==> config.mk <==
export PLATFORM = asap7
export DESIGN_NAME = fpga_dsp_addr_gen
export DESIGN_NICKNAME = d
export VERILOG_FILES = /design/src/rtl/fpga_dsp_pkg.sv /design/src/rtl/fpga_dsp_rr_arb.sv /design/src/rtl/fpga_dsp_addr_gen.sv
export SDC_FILE = /design/constraint.sdc
export NUM_CORES = 1
export LEC_CHECK = 0
export ABC_AREA = 1
export BUFFER_PORTS_ARGS = -buffer_cell BUFx2_ASAP7_75t_R
export CORE_MARGIN = 1.2
export CORE_UTILIZATION = 45
export CORNER = WC
export CTS_CLUSTER_DIAMETER = 40
export DETAILED_ROUTE_END_ITERATION = 16
export GPL_TIMING_DRIVEN = 0
export PLACE_DENSITY = 0.67
export RECOVER_POWER = 50
export SLEW_MARGIN = 20
export SYNTH_ARGS = -nofsm -noshare
export SYNTH_HDL_FRONTEND = slang
export SYNTH_SLANG_ARGS = --single-unit
==> constraint.sdc <==
# times in ps, capacitances in fF
create_clock -name Clk -period 740 [get_ports Clk]
set_clock_uncertainty 10 [all_clocks]
set_input_delay 74 -clock Clk [delete_from_list [all_inputs] [get_ports Clk]]
set_output_delay 74 -clock Clk [all_outputs]
set_load 1 [all_outputs]
==> src/rtl/fpga_dsp_pkg.sv <==
// Shared types and width constants for the multi-channel FPGA-to-DSP address generator.
package fpga_dsp_pkg;

    localparam int PKG_ADDR_W = 16;
    localparam int PKG_LEN_W  = 8;

    typedef enum logic [1:0] {
        IDLE,
        ARB,
        BURST,
        DONE
    } state_t;

    typedef struct packed {
        logic [PKG_ADDR_W-1:0] base;
        logic [PKG_LEN_W-1:0]  len;
    } ch_req_t;

endpackage

==> src/rtl/fpga_dsp_rr_arb.sv <==
// Round-robin arbiter: searches the request vector from the slot after the last grant.
module fpga_dsp_rr_arb
#(
    parameter int  NUM_CH = 4,
    localparam int CH_W   = (NUM_CH > 1) ? $clog2(NUM_CH) : 1
)(
    input  logic              clk,
    input  logic              rst_n,
    input  logic [NUM_CH-1:0] req,
    input  logic              adv,
    output logic [NUM_CH-1:0] grant,
    output logic [CH_W-1:0]   grant_idx,
    output logic              any_req
);

    // ptr holds the first channel to consider, i.e. last grant + 1
    logic [CH_W-1:0] ptr;

    always_comb begin
        grant     = '0;
        grant_idx = '0;
        any_req   = 1'b0;
        for (int k = 0; k < NUM_CH; k++) begin
            if (!any_req && req[(int'(ptr) + k) % NUM_CH]) begin
                any_req = 1'b1;
                grant_idx = CH_W'((int'(ptr) + k) % NUM_CH);
                grant[(int'(ptr) + k) % NUM_CH] = 1'b1;
            end
        end
    end

    always_ff @(posedge clk or negedge rst_n) begin
        if (!rst_n) begin
            ptr <= '0;
        end else if (adv && any_req) begin
            ptr <= (int'(grant_idx) == NUM_CH - 1) ? '0 : grant_idx + CH_W'(1);
        end
    end

endmodule

==> src/rtl/fpga_dsp_addr_gen.sv <==
// Multi-channel FPGA-to-DSP burst address generator with round-robin channel service.
// Optional FPGA_DSP_ADDR_WRAP_EN: addresses wrap inside an aligned 2**WIN_W window.
module fpga_dsp_addr_gen
    import fpga_dsp_pkg::*;
#(
    parameter int  NUM_CH = 4,
    parameter int  ADDR_W = PKG_ADDR_W,
    parameter int  LEN_W  = PKG_LEN_W,
    parameter int  STRIDE = 1,
    parameter int  WIN_W  = 8,
    localparam int CH_W   = (NUM_CH > 1) ? $clog2(NUM_CH) : 1
)(
    input  logic                     Clk,
    input  logic                     Rst_n,
    input  logic [NUM_CH-1:0]        Start,
    input  logic [NUM_CH*ADDR_W-1:0] Base,
    input  logic [NUM_CH*LEN_W-1:0]  Len,
    output logic [ADDR_W-1:0]        Addr,
    output logic [CH_W-1:0]          Addr_Ch,
    output logic                     Addr_Valid,
    input  logic                     Addr_Ready,
    output logic [NUM_CH-1:0]        Busy,
    output logic [NUM_CH-1:0]        Int_Sig
);

    localparam logic [ADDR_W-1:0] STEP = ADDR_W'(STRIDE);

    state_t              state, next;
    ch_req_t             req [NUM_CH];
    logic [NUM_CH-1:0]   busy, accept, done_oh, grant;
    logic [CH_W-1:0]     grant_idx, ch;
    logic                any_req;
    logic [ADDR_W-1:0]   cur_base, off;
    logic [LEN_W-1:0]    cnt;

    // A channel already busy (including one in DONE) ignores Start, so the DONE clear wins
    always_comb begin
        accept = '0;
        for (int i = 0; i < NUM_CH; i++)
            accept[i] = Start[i] && !busy[i] && (Len[i*LEN_W +: LEN_W] != '0);
    end

    always_ff @(posedge Clk) begin
        for (int i = 0; i < NUM_CH; i++) begin
            if (accept[i]) begin
                req[i].base <= PKG_ADDR_W'(Base[i*ADDR_W +: ADDR_W]);
                req[i].len  <= PKG_LEN_W'(Len[i*LEN_W +: LEN_W]);
            end
        end
    end

    fpga_dsp_rr_arb #(.NUM_CH(NUM_CH)) u_arb (
        .clk       (Clk),
        .rst_n     (Rst_n),
        .req       (busy),
        .adv       (state == ARB),
        .grant     (grant),
        .grant_idx (grant_idx),
        .any_req   (any_req)
    );

    always_comb begin
        next       = state;
        Addr_Valid = 1'b0;
        Int_Sig    = '0;
        case (state)
            IDLE:  if (|busy) next = ARB;
            ARB:   next = any_req ? BURST : IDLE;
            BURST: begin
                Addr_Valid = 1'b1;
                if (Addr_Ready && cnt == LEN_W'(1)) next = DONE;
            end
            DONE: begin
                Int_Sig = done_oh;
                next    = IDLE;
            end
            default: next = IDLE;
        endcase
    end

    always_ff @(posedge Clk or negedge Rst_n) begin
        if (!Rst_n) begin
            state    <= IDLE;
            busy     <= '0;
            cur_base <= '0;
            off      <= '0;
            cnt      <= '0;
            ch       <= '0;
            done_oh  <= '0;
        end else begin
            state <= next;
            busy  <= (busy | accept) & ~Int_Sig;
            if (state == ARB) begin
                cur_base <= ADDR_W'(req[grant_idx].base);
                cnt      <= LEN_W'(req[grant_idx].len);
                off      <= '0;
                ch       <= grant_idx;
                done_oh  <= grant;
            end else if (Addr_Valid && Addr_Ready) begin
                off <= off + STEP;
                cnt <= cnt - LEN_W'(1);
            end
        end
    end

`ifdef FPGA_DSP_ADDR_WRAP_EN
    // Span is one bit wider so WIN_W == ADDR_W yields an all-ones mask
    localparam logic [ADDR_W:0]   WIN_SPAN = (ADDR_W+1)'(1) << WIN_W;
    localparam logic [ADDR_W-1:0] WIN_MASK = ADDR_W'(WIN_SPAN - (ADDR_W+1)'(1));

    assign Addr = (cur_base & ~WIN_MASK) | ((cur_base + off) & WIN_MASK);
`else
    logic unused_win;

    assign unused_win = (WIN_W > ADDR_W);
    assign Addr       = cur_base + off;
`endif

    assign Addr_Ch = ch;
    assign Busy    = busy;

endmodule
=== Yosys cells after proc, flatten, opt, wreduce, memory -nomap -nowiden ===
Memory sizes are Yosys's and may differ from the RTL's.
Cells that the tools add are included.

* $add $sub $neg: 7
* Multipliers: 0
* Divide/modulo/power cells: 0
* Order comparisons: 8
* Equality and inequality tests: 7
* Shift-type cells: 0
* Multiplexer cells: 50
* Bitwise operators: 9
* Reductions and logical operators: 36

{| class="wikitable"
|+ Operators with widths
! operator !! count
|-
| 2-to-1 mux 16 bit || 2
|-
| nonzero test 8 bit || 4
|-
| 2-to-1 mux 1 bit || 24
|-
| 2-to-1 mux 4 bit || 5
|-
| logical AND 1 bit || 18
|-
| adder 16 x 1 -> 16 bit, second input constant || 1
|-
| adder 16 bit || 1
|-
| 2-to-1 mux 2 bit || 8
|-
| 2-to-1 mux 8 bit || 2
|-
| bitwise OR 4 bit || 4
|-
| less-than comparator 3 x 4 -> 1 bit, second input constant || 3
|-
| greater-or-equal comparator 3 x 1 -> 1 bit, second input constant || 3
|-
| binary-select mux 1 bit (select 2 bit) || 4
|-
| demux 1 bit (select 2 bit) || 4
|-
| equality test 8 x 1 -> 1 bit, second input constant || 1
|-
| case mux 2 bit (4 select lines) || 1
|-
| subtractor 8 x 1 -> 8 bit, second input constant || 1
|-
| logical NOT 1 bit || 7
|-
| OR reduction 2 bit || 3
|-
| adder 2 x 1 -> 2 bit, second input constant || 2
|-
| adder 2 bit, second input constant || 2
|-
| bitwise AND 4 bit || 1
|-
| equality test 2 x 1 -> 1 bit, second input constant || 2
|-
| equality test 2 bit, second input constant || 2
|-
| 9 further kinds || 12
|}

* Register bits: 54
* Bits in latches: 0
* Bits in writable memories: 96
* Memory bits (read-only): 0
* Output and inout bits: 27
* Word-level logic and storage cells: 126
* Memories: 1

{| class="wikitable"
|+ Memories
! name !! words !! width !! read ports !! clocked after Yosys merged registers in !! write ports !! RTL line !! text
|-
| req || 4 || 24 || 1 || 0 || 4 || fpga_dsp_addr_gen.sv:29 || <nowiki>ch_req_t req [NUM_CH];</nowiki>
|}

=== Logic depth before layout (Yosys ltp) ===
Gate-level depths: netlist of run 1.

* Word-level depth: 16
* Gate-level depth with buffers: 15
* Depth with buffers taken out: 12

=== Hierarchy ===
Synthesis of run 1 repeated with hierarchy kept, for this count alone.

* Cells, all modules: 993
* Area total of the unflattened synthesis: 128.902 sq um

{| class="wikitable"
|+ By module, submodules not included
! module !! instances !! cells each !! area each (sq um) !! seq. area each (sq um)
|-
| fpga_dsp_addr_gen || 1 || 911 || 119.891 || 47.706
|-
| fpga_dsp_rr_arb || 1 || 82 || 9.010 || 0.758
|}

=== Worst setup path after synthesis of run 1 ===
OpenSTA, ideal clock, no wires.

* Path type: reg-to-reg
* Start: register u_arb.ptr[0]
* End: register cnt[5]
* Library setup time: 36.7 ps
* Arrival time: 495.3 ps
* Data required time: 693.3 ps
* Slack: 198.0 ps
* Stages on the path, launching flop included: 14
* Buffers on the path: 2
* Period minus slack after synthesis: 542.0 ps
* Cells stage by stage: DFFASRHQNx1 > BUFx12f > INVx8 > NAND2x1 > NAND3x1 > NAND2x2 > INVx2 > NAND2x1 > OAI21x1 > NAND2x2 > BUFx4f > OAI21x1 > NOR3x1 > OAI21x1

* Longest elaborated chain between the ends: 14

{| class="wikitable"
|+ Ends and longest elaborated chain
! what !! RTL line !! text
|-
| from (decl) || fpga_dsp_rr_arb.sv:17 || <nowiki>logic [CH_W-1:0] ptr;</nowiki>
|-
| from (signal assigned) || fpga_dsp_rr_arb.sv:36 || <nowiki>ptr <= (int'(grant_idx) == NUM_CH - 1) ? '0 : grant_idx + CH_W'(1);</nowiki>
|-
| adder 2 x 1 -> 2 bit or binary-select mux 1 bit (select 2 bit) (tied branches) || fpga_dsp_rr_arb.sv:24, fpga_dsp_rr_arb.sv:26 ||
|-
| binary-select mux 1 bit (select 2 bit) or 2-to-1 mux 1 bit (tied branches) || fpga_dsp_rr_arb.sv:24 || <nowiki>if (!any_req && req[(int'(ptr) + k) % NUM_CH]) begin</nowiki>
|-
| 2-to-1 mux 1 bit (not written as such) || fpga_dsp_rr_arb.sv:24 ||
|-
| 2-to-1 mux 1 bit (not written as such) or logical NOT 1 bit (tied branches) || fpga_dsp_rr_arb.sv:24 ||
|-
| logical AND 1 bit || fpga_dsp_rr_arb.sv:24 ||
|-
| 2-to-1 mux 1 bit || fpga_dsp_rr_arb.sv:24 ||
|-
| logical NOT 1 bit || fpga_dsp_rr_arb.sv:24 ||
|-
| logical AND 1 bit || fpga_dsp_rr_arb.sv:24 ||
|-
| 2-to-1 mux 1 bit || fpga_dsp_rr_arb.sv:24 ||
|-
| logical NOT 1 bit || fpga_dsp_rr_arb.sv:24 ||
|-
| logical AND 1 bit || fpga_dsp_rr_arb.sv:24 ||
|-
| 2-to-1 mux 2 bit (*) || fpga_dsp_rr_arb.sv:24 ||
|-
| memory read (4 x 24 bit) (*) || -- ||
|-
| 2-to-1 mux 8 bit (*) || fpga_dsp_addr_gen.sv:93 || <nowiki>if (state == ARB) begin</nowiki>
|-
| to (signal assigned) || fpga_dsp_addr_gen.sv:95 || <nowiki>cnt <= LEN_W'(req[grant_idx].len);</nowiki>
|-
| to (signal assigned) || fpga_dsp_addr_gen.sv:101 || <nowiki>cnt <= cnt - LEN_W'(1);</nowiki>
|-
| to (decl) || fpga_dsp_addr_gen.sv:34 || <nowiki>logic [LEN_W-1:0] cnt;</nowiki>
|}

Mark *: on every way between the ends. The rest lies on a longest branch, timed or not. The select of a mux whose other input is x is not followed.
A chain may end at the register's enable or synchronous reset.

=== Worst setup path in the final report of run 1 ===
* Start: register off[1]
* End: output port Addr[12]

* Longest elaborated chain between the ends: 1

{| class="wikitable"
|+ Ends and longest elaborated chain
! what !! RTL line !! text
|-
| from (decl) || fpga_dsp_addr_gen.sv:33 || <nowiki>logic [ADDR_W-1:0] cur_base, off;</nowiki>
|-
| from (signal assigned) || fpga_dsp_addr_gen.sv:100 || <nowiki>off <= off + STEP;</nowiki>
|-
| adder 16 bit || fpga_dsp_addr_gen.sv:116 || <nowiki>assign Addr = cur_base + off;</nowiki>
|-
| to (decl) || fpga_dsp_addr_gen.sv:18 || <nowiki>output logic [ADDR_W-1:0] Addr,</nowiki>
|}

No other way between the ends.

==> results of run 1 <==
## final cells by class
class | count | area (um^2) | share of cell area [%]
Multi-Input combinational cell | 642 | 64.9 | 41.4
Clock inverter | 5 | 0.452 | 0.288
Tap cell | 120 | 3.50 | 2.23
Timing Repair Buffer | 321 | 23.4 | 14.9
Sequential cell | 150 | 48.5 | 30.9
Buffer | 47 | 4.24 | 2.71
Tie cell | 54 | 2.36 | 1.51
Clock buffer | 27 | 5.95 | 3.79
Inverter | 79 | 3.59 | 2.29
## kinds of logic (layout without fill, tap and decap cells)
logic type | after synthesis | after routing | share of synthesized area, %
other | 1 | 54 | 0.0361
AOI/OAI and AO/OA | 274 | 274 | 23.8
buffers and inverters | 126 | 479 | 6.49
and+or+nand+nor | 330 | 330 | 24.7
DFF | 150 | 150 | 40.0
xor gates and xnor gates | 33 | 33 | 4.36
adders and majority gates | 5 | 5 | 0.601
## synthesized netlist by cell type, drive strengths merged, types with 4 or more instances
| master | n |
|---|---|
| AND2 | 38 |
| DFFASRHQN | 54 |
| OR4 | 11 |
| AND3 | 16 |
| OAI21 | 28 |
| OR3 | 9 |
| MAJ | 4 |
| NAND3 | 4 |
| XNOR2 | 7 |
| AOI21 | 49 |
| OA22 | 5 |
| INV | 79 |
| OR2 | 6 |
| XOR2 | 26 |
| NOR2 | 81 |
| DFFHQN | 96 |
| NAND2 | 155 |
| NOR3 | 4 |
| BUF | 47 |
| AO21 | 59 |
| OA21 | 121 |
## tightest hold or removal path, delay by kind of cell
family,cells,cell delay [ps]
buffers and inverters,2,52
AOI/OAI and AO/OA,1,35
## power breakdown
group | total (mW) | switching [mW] | leakage (nW) | internal [mW]
Sequential | 0.402 | 0.0704 | 442 | 0.331
Combinational | 0.697 | 0.352 | 1180 | 0.344
Clock | 0.211 | 0.0756 | 132 | 0.135
## repair_timing
item / CTS / global route
resized for setup: 0 / 1
endpoints found under the setup margin: 0 / 2
hold endpoints to repair: 115 / 38
setup buffers: 0 / 1
hold buffers: 151 / 38
## layer usage
layer / vias up / wire length [um] / part of all wire [%] / track usage (%)
M7: - / 0 / 0 / 0
M6: 0 / 0 / 0 / 0
M5: 0 / 91 / 3.2 / 2.80
M4: 83 / 187 / 6.7 / 2.23
M3: 404 / 1410 / 50 / 19.1
M2: 5084 / 1120 / 40 / 21.5
M1: 3741 / - / - / -
## path summary, 6_finish.rpt
path / startpoint / end / slack (ps) / cells after the start
max reg2reg: u_arb.ptr[0]$_DFFE_PN0P_ / cnt[6]$_DFFE_PN0P_ / 141 / 13
max: off[1]$_DFFE_PN0P_ / Addr[12] / 41 / 10
min reg2reg: done_oh[0]$_DFFE_PN0P_ / done_oh[0]$_DFFE_PN0P_ / 75 / 1
min: Base[22] / req[1][14]$_DFFE_PP_ / 6 / 3
max in group asynchronous: Rst_n / cur_base[5]$_DFFE_PN0P_ / 618 / 4
min in group asynchronous: Rst_n / Busy[1]$_DFF_PN0_ / 32 / 4
## registers in the layout (all words and copies together), names as in the netlist
signal,cells
state,2
Addr_Ch,2
cnt,8
done_oh,4
cur_base,16
off,16
req,96
u_arb.ptr,2
Busy,4
## layout by cell type, fill, tap and decap left out, types with 5 or more instances in the layout
cell / Yosys / routed
TIEHIx1: 1 / 54
AOI21x1: 49 / 49
AO21x1: 59 / 59
BUFx4f: 4 / 7
BUFx10: 0 / 18
OA22x2: 5 / 5
NOR2x1: 81 / 81
XNOR2x2: 7 / 7
OR3x1: 9 / 9
BUFx2: 36 / 357
OR4x1: 11 / 11
AND3x1: 16 / 16
OA21x2: 121 / 121
INVx1: 72 / 76
DFFHQNx1: 96 / 96
AND2x2: 38 / 38
OAI21x1: 28 / 28
DFFASRHQNx1: 54 / 54
NAND2x1: 151 / 151
OR2x2: 6 / 6
XOR2x2: 26 / 26
==> results.yml, run 1 <==
outcome:
  status: "complete, no violations"
cells_and_area:
  antenna_cells: 0
  drive_gt1_share_pct: 46.4
  utilization_pct: 59.2
  fillers: 1391
  nNetsFinal: 1416
  final_cell_area_um2: 157
  final-instance-count-excl-fill: 1445
  areaGrowthSynthToFinish_pct: 29.3
yosys:
  synth.distinct_cells: 39
  ys_async_sr_fraction_pct: 36.0
  synth_top_area_share_pct: 23.1
  synth.avg_cell_area_um2: 0.132
  ys.warnings.count: 1
  synth-seq-cells: 150
  syn_area_um2: 121
  synth_top_area_cell: "DFFHQNx1"
  postSynthCellCount: 919
  synthFlopType: "DFFHQNx1"
  ys_seq_area_share_pct: 40.0
  synthTopCellsByArea: "DFFHQNx1 23%, DFFASRHQNx1 17%, NAND2x1 11%"
die:
  die_y_um: 18.8
  rows: 60
  start_util_pct: 45.7
  die_area_um2: 354
  core_region_area_um2: 265
  fp.dieW_um: 18.8
  top_level_ports: 130
route:
  via_count: 9312
  drtPass1Iterations: 3
  wl_per_cell_um: 1.94
  detail_route.iter0.violations: 112
  route.detailed.drc: 0
  wl_um: 2810
  vias_per_cell: 6.44
  antenna_left: 0
sta:
  setup_ws_ps: 40.9
  setup_violations: 0
  layout_min_cycle_time_ps: 699
  rsz0062_at_grt: "false"
  whs_ps: 5.91
  worst_pin_slew_ps: 167
  slew_headroom_pct: 47.7
  hold_viol_final: 0
  period_share_pct: 94.5
  max_freq_ghz: 1.43
  drv_slew: 0
  finalSetupTns_ps: 0
place:
  io_buffers: 129
  placed_area_um2: 137
  place_congestion: 0.560
  place_ws_ps: 142
  dp_cells: 1223
  dp_hpwl_um: 2120
grt:
  grt_pass1_wl_um: 4330
  grt_usage_pct: 9.37
  grt_pass1_vias: 8723
  grt_overflow: 0
  grt_max_degree: 24
clock_tree:
  cts_root_buf: "BUFx4"
  cts_buffers: 17
  numClockSinks: 150
  clk_latency_ps: 125
  clk_pin_slew_ps: 24
  cts_htree_levels: 4
  clockBufferDepth: 2
  cts_tree: "done"
worst_setup_path:
  max_stage_delay_ps: 109
  crit_buf_inv: 3
  worst_path_most_repeated_cell: "AO21x1"
  cp.arrival_ps: 615
  crit_fanout: 4
  required_ps: 656
  crit_chain: "INVx1 -> FAx1 -> INVx1 -> AOI211x1 -> AOI21x1 -> AO21x1 -> AO21x1 -> AO21x1 -> XOR2x2 -> BUFx2"
  critPathKind: "reg -> out"
  cp_slowest_cell: "DFFASRHQNx1"
  cp-end-kind: "primary output"
  start_kind: "flip-flop"
  cp_top_family: "compound AO/OA/AOI/OAI gates"
worst_hold_path:
  min_path_type: "in -> reg"
pwr:
  power_density_mw_per_mm2: 8350
  max-vdd-ir-drop_mv: 2.95
  total_power_mw: 1.31
  cellLeakagePower_nw: 1760
flow_run:
  maxCapViolCount: 0
No activity file was read; power rests on OpenSTA's default activity.
==> run 2, diff against run 1 <==
--- a/config.mk
+++ b/config.mk
@@ -10,9 +10,11 @@
 export CORE_MARGIN = 1.2
 export CORE_UTILIZATION = 45
 export CORNER = WC
+export CTS_BUF_LIST = BUFx8_ASAP7_75t_R
 export CTS_CLUSTER_DIAMETER = 40
 export DETAILED_ROUTE_END_ITERATION = 16
 export GPL_TIMING_DRIVEN = 0
+export MAX_ROUTING_LAYER = M5
 export PLACE_DENSITY = 0.67
 export RECOVER_POWER = 50
 export SLEW_MARGIN = 20
==> run 2 against run 1 <==
Clock power decreased by 33%; global-route usage increased by 2.2 points; register-to-register slack better by 2 ps; design area down 9.9%; core utilization shrank 5.9 points; via count fell by 9.8%; power decreased by 6.5%; sequential share of layout area grew 3.4 points; sequential power is essentially flat.
==> results.yml, run 2 (synthesis results as in run 1) <==
outcome:
  status: "complete, no violations"
sta:
  max_freq_ghz: 1.48
  finalSetupTns_ps: 0
  period_share_pct: 91.6
  setup_violations: 0
  hold_viol_final: 0
  slew_headroom_pct: 49.2
  layout_min_cycle_time_ps: 678
  worst_pin_slew_ps: 163
  rsz0062_at_grt: "false"
  drv_slew: 0
route:
  via_count: 8404
  antenna_left: 0
  vias_per_cell: 6.66
  m3_length_um: 1230
  drtPass1Iterations: 4
  wl_um: 2580
  m4_length_um: 147
  highest_layer: "M5"
  wl_per_cell_um: 2.05
  route.detailed.drc: 0
  detail_route.iter0.violations: 118
  wl_m2_um: 1110
worst_setup_path:
  crit_fanout: 6
  critPathKind: "reg -> out"
  start_kind: "flip-flop"
  required_ps: 656
  r2r.worst_path.cells: 13
  cp-end-kind: "primary output"
  cp.arrival_ps: 594
grt:
  grt_usage_pct: 11.6
  grt_pass1_wl_um: 4070
  grt_pass1_vias: 7927
  grt_overflow: 0
  grt_max_degree: 24
cells_and_area:
  areaGrowthSynthToFinish_pct: 16.5
  antenna_cells: 0
  layout_commonest_cell: "BUFx2"
  nNetsFinal: 1233
  mostFrequentLayoutCells: "174 x BUFx2, 151 x NAND2x1, 121 x OA21x2"
  fillers: 1494
  largest_reg_flops: 96
  drive_gt1_share_pct: 37.7
  reg_top3: "req (96), cur_base (16), off (16)"
  largest_register: "req"
die:
  top_level_ports: 130
  fp.dieW_um: 18.8
  start_util_pct: 45.7
  die_y_um: 18.8
  core_region_area_um2: 265
  die_area_um2: 354
  rows: 60
clock_tree:
  numClockSinks: 150
  clk_latency_ps: 91
  cts_htree_levels: 4
  cts_root_buf: "BUFx8"
  cts_buffers: 17
  clk_pin_slew_ps: 26
  cts_tree: "done"
  cts_setup_buffers: 0
  clockBufferDepth: 2
place:
  dp_hpwl_um: 2120
  place_congestion: 0.608
  io_buffers: 129
pwr:
  max-vdd-ir-drop_mv: 2.61
  power_density_mw_per_mm2: 8670
  cellLeakagePower_nw: 1530
  total_power_mw: 1.22
worst_hold_path:
  min_path_type: "in -> reg"
  hold_depth: 2
flow_run:
  maxCapViolCount: 0
run 2: cell count changes in the layout (fill, tap and decap cells not counted):
cell    before  now
BUFx4        1    0
BUFx10      18    0
INVx4        0    4
BUFx3        3    2
BUFx4f       7    4
INVx1       76   77
BUFx8        0   18
BUFx24       4    0
BUFx2      357  174
INVx2        3    7
run 2: metrics by stage:
stage | utilization (%) | setup WS (ps) | std cells | hold WS [ps] | cell area [um^2]
after floorplan | - | 198 | 972 | 35.8 | 124
after global placement | 51.5 | 143 | 1221 | 74.2 | 136
after detailed placement | 51.7 | 142 | 1223 | 73.9 | 137
after CTS | 53.5 | 54.7 | 1262 | 3.60 | 142
after global routing | 53.3 | 28.1 | 1262 | 1.40 | 141
final | 53.3 | 62.3 | 1262 | 7.33 | 141
run 2: final cells by class:
cell class	count	area, um^2	area share (%)
sequential	150	48.5	34.3
tie	54	2.36	1.67
buffer	47	4.23	2.99
timing repair buffer	138	10.1	7.12
clock inverter	14	1.08	0.764
clock buffer	18	3.15	2.23
multi-input combinational	642	64.9	45.9
inverter	79	3.59	2.54
tap	120	3.50	2.48
run 2: what timing repair did:
action,in CTS,in global routing
gates resized for setup,0,0
hold endpoints to repair,19,0
hold buffers,7,0
run 2: final timing paths:
check                                          from                       to  slack, ps
min reg2reg                  done_oh[0]$_DFFE_PN0P_   done_oh[0]$_DFFE_PN0P_         76
max                              off[0]$_DFFE_PN0P_                 Addr[12]         62
min in group asynchronous                     Rst_n   done_oh[2]$_DFFE_PN0P_         22
max reg2reg                u_arb.ptr[0]$_DFFE_PN0P_       cnt[6]$_DFFE_PN0P_        143
min                                        Base[18]     req[1][10]$_DFFE_PP_          7
max in group asynchronous                     Rst_n  cur_base[9]$_DFFE_PN0P_        557
run 2: power breakdown:
group | internal (mW) | switching (mW) | total, mW
logic | 0.334 | 0.346 | 0.681
clock network | 0.0704 | 0.0720 | 0.142
registers | 0.331 | 0.0698 | 0.401
run 2: worst max-delay path, cell delays in order (launching register included):
cell and delay, ps:
DFFASRHQNx1 81, BUFx2 49, NOR2x1 35, FAx1 48, INVx1 27, AOI211x1 28
AOI21x1 27, AO21x1 47, AO21x1 45, AO21x1 39, XOR2x2 48, BUFx2 27
run 2: metal layers:
metal | GRT usage (%) | up-vias
M4 | 1.80 | 92
M3 | 17.2 | 371
M6 | - | 0
M1 | - | 3375
M2 | 21.7 | 4566
M7 | - | -
M5 | 2.73 | 0
==> run 3, diff against run 2 <==
==> constraint.sdc (replaced) <==
# times in ps, capacitances in fF
create_clock -name Clk -period 690 [get_ports Clk]
set_clock_uncertainty 10 [all_clocks]
set_input_delay 69 -clock Clk [delete_from_list [all_inputs] [get_ports Clk]]
set_output_delay 69 -clock Clk [all_outputs]
set_load 1 [all_outputs]
==> run 3 against run 2 <==
Hold slack got worse by 3.0 ps; flip-flop and latch count unchanged; core utilization increased by 1.0 points; global-route usage about the same; non-clock buffer count increased by 36; via count increased by 1.7%; design area increased by 1.9%; clock power increased by 8%; largest cell class unchanged; critical path depth decreased by 1; power increased by 7.6%; clock-buffer cell count unchanged.
==> results.yml, run 3 (synthesis results as in run 1) <==
place:
  place_congestion: 0.608
  dp_hpwl_um: 2120
  placed_area_um2: 137
  io_buffers: 129
grt:
  grt_overflow: 0
  grt_pass1_wl_um: 4090
  grt_max_degree: 24
  grt_usage_pct: 11.6
  grt_pass1_vias: 7989
route:
  wl_per_cell_um: 2.00
  m4_length_um: 155
  wl_m2_um: 1110
  highest_layer: "M5"
  via_count: 8545
  wl_um: 2600
  route.detailed.drc: 0
  vias_per_cell: 6.58
  m3_length_um: 1250
  detail_route.iter0.violations: 119
  drtPass1Iterations: 3
  antenna_left: 0
worst_setup_path:
  crit_fanout: 4
  crit_chain: "INVx1 -> FAx1 -> INVx1 -> AOI211x1 -> AOI21x1 -> AO21x1 -> AO21x1 -> AO21x1 -> XOR2x2 -> BUFx2"
  cp-end-kind: "primary output"
  cp_top_family: "compound AO/OA/AOI/OAI gates"
  critPathKind: "reg -> out"
  worst_path_most_repeated_cell: "AO21x1"
  cp.arrival_ps: 581
  start_kind: "flip-flop"
  crit_buf_inv: 3
  required_ps: 611
  cp_slowest_cell: "DFFASRHQNx1"
  max_stage_delay_ps: 109
die:
  die_area_um2: 354
  rows: 60
  start_util_pct: 45.7
  die_y_um: 18.8
  core_region_area_um2: 265
  top_level_ports: 130
  fp.dieW_um: 18.8
sta:
  slew_headroom_pct: 48.6
  max_freq_ghz: 1.51
  period_share_pct: 95.7
  finalSetupTns_ps: 0
  layout_min_cycle_time_ps: 660
  worst_pin_slew_ps: 164
  drv_slew: 0
  setup_violations: 0
  hold_viol_final: 0
  rsz0062_at_grt: "false"
  whs_ps: 4.30
worst_hold_path:
  min_path_type: "in -> reg"
cells_and_area:
  drive_gt1_share_pct: 39.6
  layout_commonest_cell: "BUFx2"
  nNetsFinal: 1269
  largest_register: "req"
  reg_top3: "req (96), cur_base (16), off (16)"
  mostFrequentLayoutCells: "209 x BUFx2, 151 x NAND2x1, 121 x OA21x2"
  utilization_pct: 54.3
  fillers: 1489
  final_cell_area_um2: 144
  areaGrowthSynthToFinish_pct: 18.7
  antenna_cells: 0
  largest_reg_flops: 96
clock_tree:
  clk_latency_ps: 91
  clockBufferDepth: 2
  cts_root_buf: "BUFx8"
  cts_buffers: 17
  clk_pin_slew_ps: 25
  cts_htree_levels: 4
  numClockSinks: 150
  cts_tree: "done"
pwr:
  cellLeakagePower_nw: 1570
  max-vdd-ir-drop_mv: 2.82
  total_power_mw: 1.32
  power_density_mw_per_mm2: 9160
outcome:
  status: "complete, no violations"
flow_run:
  maxCapViolCount: 0
==> run 3: through the flow <==
stage / std cells / setup slack [ps]
2_1_floorplan: 972 / 148
3_3_place_gp: 1221 / 92.8
3_5_place_dp: 1223 / 91.7
4_1_cts: 1278 / 9.71
5_1_grt: 1298 / 2.65
6_report: 1298 / 29.8
==> run 3: worst paths after layout <==
check | end | cells past startpoint | start | slack [ps]
hold reg to reg | done_oh[0]$_DFFE_PN0P_ | 1 | done_oh[0]$_DFFE_PN0P_ | 75
setup / recovery | Addr[12] | 10 | off[1]$_DFFE_PN0P_ | 30
hold / removal | req[1][19]$_DFFE_PP_ | 2 | Base[27] | 4
min in group asynchronous | Busy[0]$_DFF_PN0_ | 3 | Rst_n | 39
setup reg to reg | cnt[6]$_DFFE_PN0P_ | 13 | u_arb.ptr[0]$_DFFE_PN0P_ | 92
max in group asynchronous | cur_base[6]$_DFFE_PN0P_ | 3 | Rst_n | 571
==> run 3: layout make-up <==
class	instances	area (um^2)	share of cell area (%)
clock buffers	18	3.15	2.19
plain buffers	47	4.24	2.95
tie cells	54	2.36	1.64
multi-input cells	642	64.9	45.1
flip-flops and latches	150	48.5	33.7
well taps	120	3.50	2.43
clock inverters	14	1.08	0.750
repair buffers	174	12.7	8.81
inverters	79	3.59	2.49
==> run 3: metal layers <==
layer  global-route usage [%]  up-vias
M1                          -     3447
M7                          -        -
M4                       1.82       90
M5                       2.66        0
M3                       17.4      377
M2                       21.7     4631
M6                          -        0
==> run 3: report_power, final <==
group          internal (mW)  leakage (nW)  switching, mW
combinational          0.361          1050          0.372
sequential             0.355           442         0.0748
clock                 0.0755          75.7         0.0773
total                  0.792          1570          0.525
==> run 3: repair_timing <==
action | in CTS | in global routing
resized for setup | 0 | 1
hold endpoints to repair | 36 | 17
setup buffers | 0 | 3
hold buffers | 23 | 17
endpoints found under the setup margin | 0 | 2
